===== config.mk =====
export PLATFORM = asap7
export DESIGN_NAME = scan_reduce_wb_flat
export DESIGN_NICKNAME = d
export VERILOG_FILES = /design/src/rtl/scan_reduce_wb_if.sv /design/src/rtl/scan_reduce_wb.sv /design/src/flat_wrapper.sv
export SDC_FILE = /design/constraint.sdc
export NUM_CORES = 1
export LEC_CHECK = 0
export ABC_AREA = 1
export BUFFER_PORTS_ARGS = -buffer_cell BUFx2_ASAP7_75t_R
export CAP_MARGIN = 10
export CORE_ASPECT_RATIO = 0.8
export CORE_MARGIN = 1
export CORE_UTILIZATION = 63
export CORNER = TC
export DETAILED_ROUTE_END_ITERATION = 10
export GPL_TIMING_DRIVEN = 1
export PLACE_DENSITY = 0.87
export SETUP_SLACK_MARGIN = 40.0
export SLEW_MARGIN = 15
export SYNTH_ARGS = -nofsm -noshare
export SYNTH_HDL_FRONTEND = slang
export SYNTH_SLANG_ARGS = --single-unit
export TNS_END_PERCENT = 10

===== constraint.sdc =====
# times in ps, capacitances in fF
create_clock -name Clk -period 400 [get_ports Clk]
set_clock_uncertainty 10 [all_clocks]
set_input_delay 40 -clock Clk [delete_from_list [all_inputs] [get_ports Clk]]
set_output_delay 40 -clock Clk [all_outputs]
set_load 1 [all_outputs]

===== src/rtl/scan_reduce_wb_if.sv =====
// Host-side bundle of scan_reduce_wb: memory load port, scan start/mode, and scan results.
// The host drives go/mode/ld_*; the scanner drives status and results.
interface scan_reduce_wb_if #(
  parameter int WIDTH = 8,
  parameter int DEPTH = 16
);
  localparam int AW = $clog2(DEPTH);

  logic             go;
  logic [1:0]       mode;
  logic             ld_en;
  logic [AW-1:0]    ld_addr;
  logic [WIDTH-1:0] ld_data;
  logic             busy;
  logic             done;
  logic [WIDTH-1:0] min;
  logic [WIDTH-1:0] max;
  logic [WIDTH+AW-1:0] sum;
  logic [AW:0]      over_cnt;

  modport master (
    output go, mode, ld_en, ld_addr, ld_data,
    input  busy, done, min, max, sum, over_cnt
  );

  modport slave (
    input  go, mode, ld_en, ld_addr, ld_data,
    output busy, done, min, max, sum, over_cnt
  );
endinterface


===== src/rtl/scan_reduce_wb.sv =====
// Scans a DEPTH-word memory for min/max/sum/over-threshold count, optionally rewriting words >= THRESH.
// Latency go->done is 2*DEPTH + writebacks + 1; go and host loads are ignored while busy.
module scan_reduce_wb #(
  parameter int WIDTH  = 8,
  parameter int DEPTH  = 16,
  parameter int THRESH = 128
) (
  input logic             Clk,
  input logic             Rst,
  scan_reduce_wb_if.slave bus
);
  localparam int AW = $clog2(DEPTH);
  localparam int SW = WIDTH + AW;
  localparam logic [WIDTH-1:0] TH = WIDTH'(THRESH);

  typedef enum logic [2:0] {IDLE, RD, EV, WR, FIN} state_t;

  state_t           state;
  logic [AW-1:0]    index;
  logic [1:0]       mode_q;
  logic [WIDTH-1:0] rd_data;
  logic [WIDTH-1:0] mem [DEPTH];

  logic             busy_q;
  logic             done_q;
  logic [WIDTH-1:0] min_q;
  logic [WIDTH-1:0] max_q;
  logic [SW-1:0]    sum_q;
  logic [AW:0]      over_q;

  logic             over_hit;
  logic             wb_take;
  logic             last;
  logic [WIDTH-1:0] wb_data;

  assign over_hit = (rd_data >= TH);
  assign wb_take  = over_hit && (mode_q == 2'b01 || mode_q == 2'b10);
  assign wb_data  = (mode_q == 2'b01) ? (rd_data - TH) : (TH - WIDTH'(1));
  assign last     = (index == AW'(DEPTH - 1));

  assign bus.busy     = busy_q;
  assign bus.done     = done_q;
  assign bus.min      = min_q;
  assign bus.max      = max_q;
  assign bus.sum      = sum_q;
  assign bus.over_cnt = over_q;

  // Memory has no reset so its contents survive Rst; a write-back is dropped in the reset cycle.
  always_ff @(posedge Clk) begin
    if (state == WR && !Rst) begin
      mem[index] <= wb_data;
    end else if (bus.ld_en && !busy_q) begin
      mem[bus.ld_addr] <= bus.ld_data;
    end
    if (state == RD) begin
      rd_data <= mem[index];
    end
  end

  always_ff @(posedge Clk) begin
    if (Rst) begin
      state  <= IDLE;
      index  <= '0;
      mode_q <= 2'b00;
      busy_q <= 1'b0;
      done_q <= 1'b0;
      min_q  <= '1;
      max_q  <= '0;
      sum_q  <= '0;
      over_q <= '0;
    end else begin
      case (state)
        IDLE: begin
          if (bus.go) begin
            index  <= '0;
            sum_q  <= '0;
            over_q <= '0;
            min_q  <= '1;
            max_q  <= '0;
            mode_q <= bus.mode;
            done_q <= 1'b0;
            busy_q <= 1'b1;
            state  <= RD;
          end
        end
        RD: state <= EV;
        EV: begin
          if (rd_data < min_q) min_q <= rd_data;
          if (rd_data > max_q) max_q <= rd_data;
          sum_q <= sum_q + SW'(rd_data);
          if (over_hit) over_q <= over_q + (AW + 1)'(1);
          if (wb_take) begin
            state <= WR;
          end else if (last) begin
            state <= FIN;
          end else begin
            index <= index + AW'(1);
            state <= RD;
          end
        end
        WR: begin
          if (last) begin
            state <= FIN;
          end else begin
            index <= index + AW'(1);
            state <= RD;
          end
        end
        FIN: begin
          busy_q <= 1'b0;
          done_q <= 1'b1;
          state  <= IDLE;
        end
        default: state <= IDLE;
      endcase
    end
  end
endmodule


===== src/flat_wrapper.sv =====
// flat-port wrapper written by rule: the top's interface ports become plain ports
module scan_reduce_wb_flat 
#(
  parameter int WIDTH  = 8,
  parameter int DEPTH  = 16,
  parameter int THRESH = 128
)
  (Clk, Rst, bus_go, bus_mode, bus_ld_en, bus_ld_addr, bus_ld_data, bus_busy, bus_done, bus_min, bus_max, bus_sum, bus_over_cnt);
  scan_reduce_wb_if #(.WIDTH(WIDTH), .DEPTH(DEPTH)) bus_i ();
  input logic Clk;
  input logic Rst;
  input wire logic [$bits(bus_i.go)-1:0] bus_go;
  input wire logic [$bits(bus_i.mode)-1:0] bus_mode;
  input wire logic [$bits(bus_i.ld_en)-1:0] bus_ld_en;
  input wire logic [$bits(bus_i.ld_addr)-1:0] bus_ld_addr;
  input wire logic [$bits(bus_i.ld_data)-1:0] bus_ld_data;
  output wire logic [$bits(bus_i.busy)-1:0] bus_busy;
  output wire logic [$bits(bus_i.done)-1:0] bus_done;
  output wire logic [$bits(bus_i.min)-1:0] bus_min;
  output wire logic [$bits(bus_i.max)-1:0] bus_max;
  output wire logic [$bits(bus_i.sum)-1:0] bus_sum;
  output wire logic [$bits(bus_i.over_cnt)-1:0] bus_over_cnt;
  assign bus_i.go = bus_go;
  assign bus_i.mode = bus_mode;
  assign bus_i.ld_en = bus_ld_en;
  assign bus_i.ld_addr = bus_ld_addr;
  assign bus_i.ld_data = bus_ld_data;
  assign bus_busy = bus_i.busy;
  assign bus_done = bus_i.done;
  assign bus_min = bus_i.min;
  assign bus_max = bus_i.max;
  assign bus_sum = bus_i.sum;
  assign bus_over_cnt = bus_i.over_cnt;
  scan_reduce_wb #(.WIDTH(WIDTH), .DEPTH(DEPTH), .THRESH(THRESH)) u_core (.Clk(Clk), .Rst(Rst), .bus(bus_i));
endmodule

After elaboration in Yosys (flattened, before gate mapping)
Memories as Yosys holds them, arrays and structs flattened. A register that Yosys moved wholly into a read port is not among the register bits.
Cells that the tools add are included.
{"block": "op_classes", "div_mod_pow": 0, "reduce_logical": 18, "shifts": 0, "n_bitwise": 0, "n_eq_ne": 12, "magnitude_cmp": 3, "addsub": 4, "multipliers": 0, "mux": 32}
{"op": "$mux 8", "n": 6}
{"op": "$pmux 8 s2", "n": 2}
{"op": "$pmux 12 s2", "n": 1}
{"op": "$mux 4", "n": 4}
{"op": "$add 12x8->12", "n": 1}
{"op": "$mux 12", "n": 1}
{"op": "$pmux 3 s4", "n": 1}
{"op": "$pmux 4 s3", "n": 1}
{"op": "$reduce_and 3->1", "n": 4}
{"op": "$mux 5", "n": 2}
{"op": "$pmux 5 s2", "n": 1}
{"op": "$mux 3", "n": 3}
{"op": "$ge 8x8->1 const B", "n": 1}
{"op": "$gt 8x8->1", "n": 1}
{"op": "$lt 8x8->1", "n": 1}
{"op": "$mux 1", "n": 8}
{"op": "$reduce_or 8->1", "n": 1}
{"op": "$sub 8x8->8 const B", "n": 1}
{"op": "$eq 3x2->1 const B", "n": 2}
{"op": "$ne 2x1->1 const B", "n": 3}
{"op": "$reduce_and 2->1", "n": 3}
{"op": "$add 5x1->5 const B", "n": 1}
{"op": "$add 4x1->4 const B", "n": 1}
{"op": "$eq 4x4->1 const B", "n": 1}
{"op": "12 further kinds", "n": 18}
{"block": "totals", "output_inout_bits": 35, "rom_bits": 0, "word_cells": 79, "mem_count": 1, "inputBits": 18, "latch_bits": 0, "mem_bits_rw": 128, "register_bits": 44}
{"name": "u_core.mem", "words": 16, "word_bits": 8, "rd": 1, "rd_clocked_by_memory_dff": 1, "wr": 1, "line_no": "scan_reduce_wb.sv:22", "rtl": "logic [WIDTH-1:0] mem [DEPTH];"}

Logic depth before layout (Yosys ltp)
Gate-level depths: netlist (run 1).
{"block": "depth", "depth_word": 7, "mapped_depth": 13, "mapped_depth_nobuf": 11}

Least setup slack after synthesis (run 1)
No wires, ideal clock.
{"block": "synth_timing", "path_type": "reg2reg", "from": "register u_core.state[2]", "to": "memory u_core.mem[11][7]", "slack_ps": 57.3, "arrival_ps": 312.1, "period_less_slack_ps": 342.7, "t_required_ps": 369.4, "setup_time_ps": 20.6, "path_stages_with_launch": 13, "n_path_buf": 1, "path_cell_list": "DFFHQNx1 > INVx3 > NOR2x2 > NAND2x2 > NAND2x2 > NAND2x1 > OAI21x1 > INVx2 > NOR2x2 > INVx3 > BUFx3 > OAI21x1 > NAND2x1"}
{"block": "synth_via", "elab_chain_len": 6, "elab_cells_between_ends": 10, "cone_classes": "eq/ne: 1; mux: 7; reduce/logical: 2"}
{"element": "start, declared", "line_no": "scan_reduce_wb.sv:18", "rtl": "state_t state;"}
{"element": "start signal, assigned", "line_no": "scan_reduce_wb.sv:62", "rtl": "state <= IDLE;"}
{"element": "start signal, assigned", "line_no": "scan_reduce_wb.sv:83", "rtl": "state <= RD;"}
{"element": "start signal, assigned", "line_no": "scan_reduce_wb.sv:86", "rtl": "RD: state <= EV;"}
{"element": "$eq 3x2->1 *", "line_no": "scan_reduce_wb.sv:50", "rtl": "if (state == WR && !Rst) begin"}
{"element": "$logic_and 1x1->1 *", "line_no": "scan_reduce_wb.sv:50"}
{"element": "$mux 1", "line_no": "scan_reduce_wb.sv:50"}
{"element": "$mux 1 (implied by the code)", "line_no": "scan_reduce_wb.sv:53", "rtl": "mem[bus.ld_addr] <= bus.ld_data;"}
{"element": "$reduce_or 8->1 (no line)"}
{"element": "$mux 8 (no line), or another cell as far along"}
{"element": "end, declared", "line_no": "scan_reduce_wb.sv:22"}
Every way passes the cells marked *; elsewhere a longest branch is shown, timed or not.

Worst setup path in the final report (run 1)
{"block": "layout_timing", "from": "register u_core.state[1]", "to": "register u_core.index[1]"}
{"block": "layout_via", "elab_chain_len": 3, "elab_cells_between_ends": 8, "cone_classes": "eq/ne: 4; mux: 1; reduce/logical: 3"}
{"element": "$eq 3x2->1 / $logic_not 3->1 (equally long branches)", "line_no": "scan_reduce_wb.sv:72", "rtl": "case (state)"}
{"element": "$ne 2x2->1 (no line) / $reduce_bool 3->1 (equally long branches)"}
{"element": "$reduce_and 3->1 (no line)"}
{"element": "end signal, assigned", "line_no": "scan_reduce_wb.sv:97", "rtl": "index <= index + AW'(1);"}
{"element": "end signal, assigned", "line_no": "scan_reduce_wb.sv:105", "rtl": "index <= index + AW'(1);"}
{"element": "end, declared", "line_no": "scan_reduce_wb.sv:19", "rtl": "logic [AW-1:0] index;"}
Several ways; a longest one is shown, not always the timed one.
A chain may end at the register's enable or synchronous reset.

==> out/results.ini, run 1 <==
[power_and_ir_drop]
max-vdd-ir-drop_uv = 4370
power_density_nw_per_um2 = 12200
p_leak_nw = 153

[synthesis]
ys.flop_type = DFFHQNx1
netlist_area_um2 = 171
async_flop_share_pct = 0
ys_ff_latch = 180
post_synth.cell_area_avg_um2 = 0.123
netlist_instances = 1389
syn_nets = 1408
synth_warnings = 1
yosysSeqAreaShare_pct = 30.7
synthDistinctLibCells = 40

[die]
die_w_um = 20.4
coreArea_um2 = 268
pin_count = 53
initial_core_util_pct = 63.9
die-area_um2 = 342
die_y_um = 16.7
rows = 54

[sta]
setup-tns-final_ps = 0
drv_slew = 0
fin_crit_sh_pct = 88.7
rsz0062_at_grt = true
setup_violations = 0
clock.fmax_ghz = 2.82
fin_crit_ps = 355
worst_pin_slew_ps = 113
relSlewSlack_pct = 64.8
finalHoldViolations = 0

[critical_path]
cp-start-kind = flop
required_ps = 465
r2r_end = u_core.index[1]
cp-endpoint = u_core.index[1]
cp-end-kind = flop
r2r_start = u_core.state[1]
worstSetupPathType = reg -> reg
rrSetupSlack_ps = 45
critPathMaxFanout = 22
reg2regPathDepth = 10
worstPathArrival_ps = 420
crit_path_start = u_core.state[1]

[cts]
cts_tree = done
clock_latency_ps = 88
clock-sinks = 180
cts-buffers-inserted = 17
clk_pin_slew_worst_paths_ps = 17
cts_htree_levels = 4
cts_buffer_depth = 2
root_buffer = BUFx4

[drt]
first_pass_iters = 4
ant_nets = 0
drt-initial-drc-count = 263
avgRoutedWirePerCell_um = 2.31
wl_m4_um = 520
totalWireLength_um = 3560
drc = 0
viasPerCell = 7.69
vias = 11900
wl_m3_um = 1690
wl_m2_um = 1270

[placement]
hpwl_um = 2400
placed_area_um2 = 173
portBuffers = 52
globalplace.congestion = 0.599

[grt]
grt_max_degree = 38
grt_pass1_vias = 10900
grt_pass1_wl_um = 5630
track_usage_pct = 12.9
gr-total-overflow = 0

[cells_and_area]
n_antenna_cell = 0
syn_to_final_growth_pct = 5.55
final_area_um2 = 181
drive_above_1_share_pct = 20.4
final_nets = 1440

[worst_hold_path]
hp-class = in -> reg

[flow_run]
max_cap_viol_count = 0

[run_status]
status = finished, final reports clean

==> metal layers <==
layer / GRT usage, % / vias up
M1: - / 4499
M2: 31.8 / 6434
M3: 25.2 / 839
M4: 3.86 / 89
M5: 2.21 / 2
M6: 0 / 0
M7: 0 / -
==> worst min-delay path by stage <==
stage                           startpoint  cells after the start               end  slack, ps
after floorplan                bus_mode[0]                      1  u_core.mode_q[0]         49
after global placement    u_core.mem[7][0]                      3  u_core.mem[7][0]         51
after detailed placement  u_core.mem[6][7]                      3  u_core.mem[6][7]         52
after CTS                      bus_mode[0]                      4  u_core.mode_q[0]          6
after global routing           bus_mode[0]                      4  u_core.mode_q[0]          5
final                          bus_mode[0]                      4  u_core.mode_q[0]         10
==> power by group <==
part | switching [W] | internal [W] | total [W]
Clock | 0.000221 | 0.000278 | 0.000499
Combinational | 0.000501 | 0.000325 | 0.000826
Sequential | 0.0000948 | 0.000776 | 0.000871
==> synthesized netlist by cell type, types with 20 or more instances <==
library cell	count	share of area, %
BUFx4f	28	1.9
NAND3x1	131	12
INVx1	209	5.3
OA211x2	20	1.4
DFFHQNx1	180	31
AOI21x1	51	3.5
BUFx3	22	1.1
AND2x2	24	1.2
NOR2x1	63	3.2
OA21x2	50	3.0
NAND2x1	226	12
BUFx2	37	1.6
AO21x1	67	3.4
OAI21x1	170	12
==> registers in the layout, summed over array words and instances, names as in the netlist <==
| signal | count |
|---|---|
| u_core.bus.busy | 1 |
| u_core.bus.done | 1 |
| u_core.bus.max | 8 |
| u_core.bus.min | 8 |
| u_core.bus.over_cnt | 5 |
| u_core.bus.sum | 12 |
| u_core.index | 4 |
| u_core.mem | 128 |
| u_core.mode_q | 2 |
| u_core.rd_data | 8 |
| u_core.state | 3 |
==> stage by stage <==
step	power, W	hold slack [ps]	instances	setup WS, ps	util [%]
after floorplan	0.00162	49.4	1389	57.3	-
after global placement	0.00168	51.3	1497	21.6	64.5
after detailed placement	0.00170	51.9	1497	12.5	64.5
after CTS	0.00219	6.21	1540	35.8	67.3
after global routing	0.00225	4.59	1542	34.2	67.5
final	0.00220	9.89	1542	45.3	67.5
==> critical path, cell delays in order (launching register included) <==
cell	delay [ps]
DFFHQNx1	62
BUFx3	32
INVx3	12
NAND2x2	14
NOR2x2	16
BUFx3	48
AND3x1	45
NOR2x1	17
NAND2x1	30
OA21x2	32
OA21x2	21
==> cells by family (layout without fill, tap and decap cells) <==
family	Yosys count	after routing	synth area share, %
DFF	180	180	30.7
xor gates and xnor gates	13	13	1.22
and+or+nand+nor	487	488	31.0
adders and majority gates	4	4	0.349
AOI/OAI and AO/OA	378	378	24.5
buffers and inverters	327	371	12.2
==> area by class of cell <==
class	count	area [um2]
clock buffers	23	5.03
fillers	1176	87.1
multi-input cells	883	98.0
well taps	108	3.15
clock inverters	9	1.33
repair buffers	116	10.4
flip-flops and latches	180	52.5
inverters	223	10.2
==> cells in the final DEF (no fill, tap or decap), drive strengths merged <==
| master | instances |
|---|---|
| AO22 | 1 |
| OAI21 | 170 |
| AO21 | 69 |
| CKINVDC | 2 |
| MAJ | 3 |
| AOI221 | 2 |
| XOR2 | 13 |
| AND2 | 24 |
| AND3 | 14 |
| AND4 | 1 |
| OAI22 | 3 |
| NAND3 | 131 |
| AO32 | 1 |
| BUF | 139 |
| OR2 | 2 |
| NOR3 | 1 |
| NAND2 | 233 |
| AOI22 | 7 |
| DFFHQN | 180 |
| NOR2 | 71 |
| OA21 | 50 |
| FA | 1 |
| OA211 | 20 |
| AO221 | 4 |
| OR3 | 10 |
| OR4 | 1 |
| INV | 230 |
| AOI21 | 51 |
==> what timing repair did <==
item / in CTS / in global routing
setup buffers: 5 / 1
endpoints found under the setup margin: 127 / 94
hold buffers: 6 / 0
pin swaps: 3 / 3
endpoints found under the hold margin: 8 / 0
gates cloned: 0 / 1
gates resized for setup: 11 / 4
Note: power is estimated with default switching activity, not from simulation.
==> run 2: changes to the inputs <==
CORE_UTILIZATION = 65   (was 63)
PLACE_DENSITY = 0.85   (was 0.87)
clock period = 420 ps   (was 400 ps; I/O delays follow)
==> run 2 against run 1 <==
  * Sequential share of layout area barely moved
  * Setup slack improved by 2.1 ps
  * Wire length rose by 0.84%
  * Total power fell by 2.6%
  * Cell count fell by 0.32%
  * Critical path depth fell by 1
  * Final area fell by 0.10%
  * Clock power rose by 5.8%
  * Sequential power fell by 4.8%
==> out/results.ini, run 2 (same netlist as run 1, synthesis figures left out) <==
[run_status]
status = finished, final reports clean  ; unchanged

[cells_and_area]
regMostFlops = u_core.mem  ; unchanged
drive_above_1_share_pct = 20.4  ; about the same
final_nets = 1437  ; was 1,440
final_common_cell = NAND2x1  ; unchanged
layout_common_cells = NAND2x1 (226), INVx1 (209), DFFHQNx1 (178), OAI21x1 (170), NAND3x1 (131)  ; was NAND2x1 (227), INVx1 (209), DFFHQNx1 (180), OAI21x1 (170), NAND3x1 (130)
stdcell_count = 1537  ; was 1,542
largest_register_ffs = 128  ; unchanged
syn_to_final_growth_pct = 5.44  ; was 5.55%
finish.utilization_pct = 69.7  ; was 67.5%
n_antenna_cell = 0  ; unchanged

[sta]
relSlewSlack_pct = 49.3  ; was 64.8%
drv_slew = 0  ; unchanged
setup-tns-final_ps = 0  ; unchanged
finalHoldViolations = 0  ; unchanged
timing.hold.ws_ps = 12.2  ; was 9.89 ps
fin_crit_ps = 373  ; was 355 ps
fin_crit_sh_pct = 88.7  ; about the same
worst_pin_slew_ps = 162  ; was 113 ps
setup_violations = 0  ; unchanged
rsz0062_at_grt = false  ; was true
clock.fmax_ghz = 2.68  ; was 2.82 GHz

[placement]
globalplace.congestion = 0.589  ; was 0.599
portBuffers = 52  ; unchanged
dp_cells = 1494  ; was 1,497
hpwl_um = 2430  ; was 2400 um

[critical_path]
reg2regPathDepth = 9  ; was 10
critPathMaxFanout = 28  ; was 22
cp-start-kind = flop  ; unchanged
crit_path_start = u_core.state[1]  ; unchanged
worstPathArrival_ps = 434  ; was 420 ps
required_ps = 481  ; was 465 ps
cp-end-kind = flop  ; unchanged
cp-endpoint = u_core.mem[12][4]  ; was u_core.index[1]
r2r_start = u_core.state[1]  ; unchanged
worstSetupPathType = reg -> reg  ; unchanged
rrSetupSlack_ps = 47  ; was 45 ps
r2r_end = u_core.mem[12][4]  ; was u_core.index[1]

[power_and_ir_drop]
p_leak_nw = 154  ; was 153 nW
power_frac_seq_pct = 38.8  ; was 39.7%
switchingPower_w = 0.000776  ; was 0.000817 W
intPower_w = 0.00136  ; was 0.00138 W
power_density_nw_per_um2 = 11900  ; was 12,200 nW/um2
pwr-share-clk_pct = 24.7  ; was 22.7%
switching_share_pct = 36.3  ; was 37.2%
power.share.combinational_pct = 36.5  ; was 37.6%
max-vdd-ir-drop_uv = 4790  ; was 4370 uV

[cts]
root_buffer = BUFx4  ; unchanged
cts_buffer_depth = 2  ; unchanged
cts_tree = done  ; unchanged
clk_pin_slew_worst_paths_ps = 19  ; was 17 ps
cts_htree_levels = 4  ; unchanged
cts-buffers-inserted = 17  ; unchanged
clock-sinks = 180  ; unchanged
clock_latency_ps = 87  ; was 88 ps

[drt]
avgRoutedWirePerCell_um = 2.33  ; was 2.31 um
totalWireLength_um = 3590  ; was 3560 um
drt-initial-drc-count = 271  ; was 263
first_pass_iters = 6  ; was 4
ant_nets = 0  ; unchanged
viasPerCell = 7.71  ; was 7.69
drc = 0  ; unchanged
vias = 11900  ; about the same

[die]
initial_core_util_pct = 66.1  ; was 63.9%
rows = 53  ; was 54
die_w_um = 20.1  ; was 20.4 um
coreArea_um2 = 259  ; was 268 um2
pin_count = 53  ; unchanged
die_y_um = 16.5  ; was 16.7 um
die-area_um2 = 333  ; was 342 um2

[worst_hold_path]
hp-class = in -> reg  ; unchanged

[flow_run]
max_cap_viol_count = 0  ; unchanged

[grt]
grt_pass1_vias = 11000  ; was 10,900
track_usage_pct = 13.3  ; was 12.9%
gr-total-overflow = 0  ; unchanged
grt_pass1_wl_um = 5630  ; about the same
grt_max_degree = 35  ; was 38

-- run 2: cell types whose count changed in the layout (fill, tap and decap cells not counted), moves of 2 or more --
cell	previous run	this run
BUFx24	3	5
BUFx6f	14	11
BUFx4f	1	3
DFFHQNx2	0	2
DFFHQNx1	180	178
-- run 2: metal layers --
layer	GRT usage, %	up-vias	routed length [um]
M7	0	-	4
M6	0	3	3
M5	1.96	5	60
M4	4.64	73	583
M3	26.1	920	1680
M2	32.3	6356	1250
M1	-	4493	-
-- run 2: cell type report --
type,count,area (um2)
Clock inverter,7,0.933
Multi-Input combinational cell,882,97.8
Clock buffer,25,6.04
Tap cell,106,3.09
Fill cell,1252,78.5
Sequential cell,180,52.5
Timing Repair Buffer,114,9.86
Inverter,223,10.2
-- run 2: repair_timing --
action | 4_1_cts | 5_1_grt
gates resized for setup | 3 | 5
setup endpoints to repair | 103 | 62
hold buffers | 5 | 1
hold endpoints to repair | 7 | 1
setup buffers | 3 | 2
pin swaps | 1 | 0
-- run 2: per-stage QoR --
stage	worst slack (ps)	instance area (um2)	power [W]
floorplan	77.3	171	0.00155
global placement	31.7	172	0.00160
detailed placement	19.9	172	0.00162
CTS	53.0	180	0.00213
global route	41.9	180	0.00219
finish	47.4	180	0.00214
-- run 2: worst min-delay path by stage --
stage                            startpoint                end  slack (ps)  depth (start not counted)
after floorplan           u_core.mem[10][7]  u_core.mem[10][7]          50                          3
after global placement     u_core.mem[7][0]   u_core.mem[7][0]          51                          3
after detailed placement   u_core.mem[7][0]   u_core.mem[7][0]          51                          3
after CTS                            bus_go    u_core.state[0]           1                          4
after global routing            bus_mode[0]   u_core.mode_q[0]           7                          4
final                           bus_mode[0]   u_core.mode_q[0]          12                          4
-- run 2: critical path, stage by stage (launching register included) --
cell and delay [ps]:
DFFHQNx2 74, NOR2x2 28, NAND2x2 19, NAND2x2 24, BUFx3 28, OAI21x1 24
AND2x2 48, BUFx6f 41, NAND3x1 21, NAND2x1 14
-- run 2: power groups by stage --
stage               clock network [W]  logic [W]  registers [W]
floorplan                           0   0.000730       0.000815
global placement                    0   0.000758       0.000846
detailed placement                  0   0.000771       0.000848
CTS                          0.000528   0.000778       0.000829
global route                 0.000540   0.000817       0.000835
finish                       0.000528   0.000782       0.000829
==> run 3: changes to the inputs <==
CORE_ASPECT_RATIO = 0.6   (was 0.8)
==> run 3 against run 2 <==
  * Non-clock buffer count up 2
  * Core utilization is 0.89 points lower
  * Count of clock-buffer cells in the layout down 2
  * Hold slack got worse by 3.1 ps
  * First-iteration DRC count decreased by 34%
==> out/results.ini, run 3 (same netlist as run 1, synthesis figures left out) <==
[run_status]
status = finished, final reports clean  ; unchanged

[cells_and_area]
finish.utilization_pct = 68.8  ; was 69.7%
largest_register_ffs = 128  ; unchanged
final_nets = 1440  ; was 1,437
regMostFlops = u_core.mem  ; unchanged
fill_cells = 1267  ; was 1,252
syn_to_final_growth_pct = 4.37  ; was 5.44%
n_antenna_cell = 0  ; unchanged
final_common_cell = NAND2x1  ; unchanged
drive_above_1_share_pct = 20.6  ; was 20.4%
layout_common_cells = NAND2x1 (227), INVx1 (209), DFFHQNx1 (180), OAI21x1 (170), NAND3x1 (127)  ; was NAND2x1 (226), INVx1 (209), DFFHQNx1 (178), OAI21x1 (170), NAND3x1 (131)
stdcell_count = 1525  ; was 1,537

[placement]
portBuffers = 52  ; unchanged
globalplace.congestion = 0.597  ; was 0.589
hpwl_um = 2550  ; was 2430 um
dp_cells = 1480  ; was 1,494

[drt]
avgRoutedWirePerCell_um = 2.44  ; was 2.33 um
totalWireLength_um = 3710  ; was 3590 um
first_pass_iters = 4  ; was 6
drc = 0  ; unchanged
drt-initial-drc-count = 178  ; was 271
ant_nets = 0  ; unchanged
viasPerCell = 7.84  ; was 7.71
vias = 12000  ; was 11,900

[critical_path]
slowest_delay_ps = 69  ; was 74 ps
worstSetupPathType = reg -> reg  ; unchanged
critPathSlowestCell = OAI21x1  ; was DFFHQNx2
crit_family = compound AO/OA/AOI/OAI gates  ; was simple AND/OR/NAND/NOR gates
path_cells = BUFx3 -> INVx3 -> NAND2x2 -> NOR2x2 -> BUFx3 -> OAI21x1 -> OAI21x1 -> AND2x2 -> NOR2x1  ; was NOR2x2 -> NAND2x2 -> NAND2x2 -> BUFx3 -> OAI21x1 -> AND2x2 -> BUFx6f -> NAND3x1 -> NAND2x1
required_ps = 490  ; was 481 ps
crit_buf_inv = 3  ; was 2
cp-end-kind = flop  ; unchanged
worstPathArrival_ps = 450  ; was 434 ps
r2r_start = u_core.state[1]  ; unchanged
cp-start-kind = flop  ; unchanged
critPathMaxFanout = 18  ; was 28
crit_path_start = u_core.state[1]  ; unchanged

[cts]
clock_latency_ps = 88  ; was 87 ps
root_buffer = BUFx4  ; unchanged
cts_buffer_depth = 2  ; unchanged
clk_pin_slew_worst_paths_ps = 17  ; was 19 ps
cts-buffers-inserted = 17  ; unchanged
clock-sinks = 180  ; unchanged
cts_tree = done  ; unchanged
cts_htree_levels = 4  ; unchanged

[grt]
gr-total-overflow = 0  ; unchanged
track_usage_pct = 13.6  ; was 13.3%
grt_pass1_vias = 10700  ; was 11,000
grt_pass1_wl_um = 5690  ; was 5630 um
grt_max_degree = 33  ; was 35

[sta]
drv_slew = 0  ; unchanged
setup-tns-final_ps = 0  ; unchanged
rsz0062_at_grt = true  ; was false
clock.fmax_ghz = 2.63  ; was 2.68 GHz
fin_crit_ps = 380  ; was 373 ps
setup_violations = 0  ; unchanged
finalHoldViolations = 0  ; unchanged
worst_pin_slew_ps = 138  ; was 162 ps
relSlewSlack_pct = 56.9  ; was 49.3%
fin_crit_sh_pct = 90.5  ; was 88.7%

[power_and_ir_drop]
max-vdd-ir-drop_uv = 5870  ; was 4790 uV
p_leak_nw = 151  ; was 154 nW
power_density_nw_per_um2 = 11300  ; was 11,900 nW/um2

[worst_hold_path]
hp-class = in -> reg  ; unchanged
hold_start = bus_go  ; was bus_mode[0]

[die]
initial_core_util_pct = 65.9  ; was 66.1%
rows = 46  ; was 53
pin_count = 53  ; unchanged
die_y_um = 14.6  ; was 16.5 um
die_w_um = 22.9  ; was 20.1 um
die-area_um2 = 334  ; was 333 um2
coreArea_um2 = 260  ; was 259 um2

[flow_run]
max_cap_viol_count = 0  ; unchanged

[run 3: cell count changes in the layout (fill, tap and decap cells not counted), sizes merged]
cell,previous run,this run
CKINVDC,1,0
NAND2,232,233
INV,229,231
[run 3: metrics by stage]
| stage | total power, W | hold WS, ps | area, um2 | worst slack [ps] |
|---|---|---|---|---|
| final | 0.00202 | 9.08 | 179 | 40.1 |
| after global routing | 0.00208 | 3.69 | 179 | 29.4 |
| after CTS | 0.00201 | 0.651 | 177 | 39.2 |
| after detailed placement | 0.00163 | 51.7 | 172 | 31.6 |
| after global placement | 0.00162 | 51.1 | 172 | 39.8 |
| after floorplan | 0.00155 | 49.8 | 171 | 77.3 |
[run 3: final timing paths]
check                                    endpoint  slack, ps  cells past startpoint
worst max-delay path            u_core.bus.max[3]         40                      9
worst min-delay path              u_core.state[0]          9                      4
worst max register to register  u_core.bus.max[3]         40                      9
worst min register to register   u_core.mem[0][6]         52                      3
[run 3: area by class of cell]
type	instances	area, um2	share of cell area (%)
inverter	223	10.2	5.72
timing repair buffer	116	10.2	5.71
sequential	180	52.5	29.4
clock inverter	8	0.612	0.343
clock buffer	23	4.02	2.25
tap	92	2.68	1.50
multi-input combinational	883	98.4	55.1
[run 3: what timing repair did]
item | CTS | global route
setup endpoints to repair | 23 | 119
resized for setup | 0 | 9
hold buffers | 4 | 1
cloned | 0 | 1
setup buffers | 2 | 6
hold endpoints to repair | 2 | 2
pin swaps | 1 | 4
[run 3: metal layers]
metal	vias up	track usage (%)	wire length, um
M6	0	0	0
M4	87	4.58	664
M7	-	0	0
M2	6349	34.8	1340
M5	0	2.12	68
M3	1026	24.7	1640
M1	4495	-	-
[run 3: worst register-to-register path: cells and delay by family, from the launching register on]
family / cells / stage delay, ps
buffers and inverters: 3 / 94
AO/OA/AOI/OAI: 2 / 109
AND/OR/NAND/NOR: 4 / 98
flip-flops: 1 / 62
[run 3: power breakdown]
part           switching (W)  internal (W)  total (W)
Clock               0.000191      0.000200   0.000391
Sequential         0.0000848      0.000740   0.000825
Combinational       0.000490      0.000314   0.000804
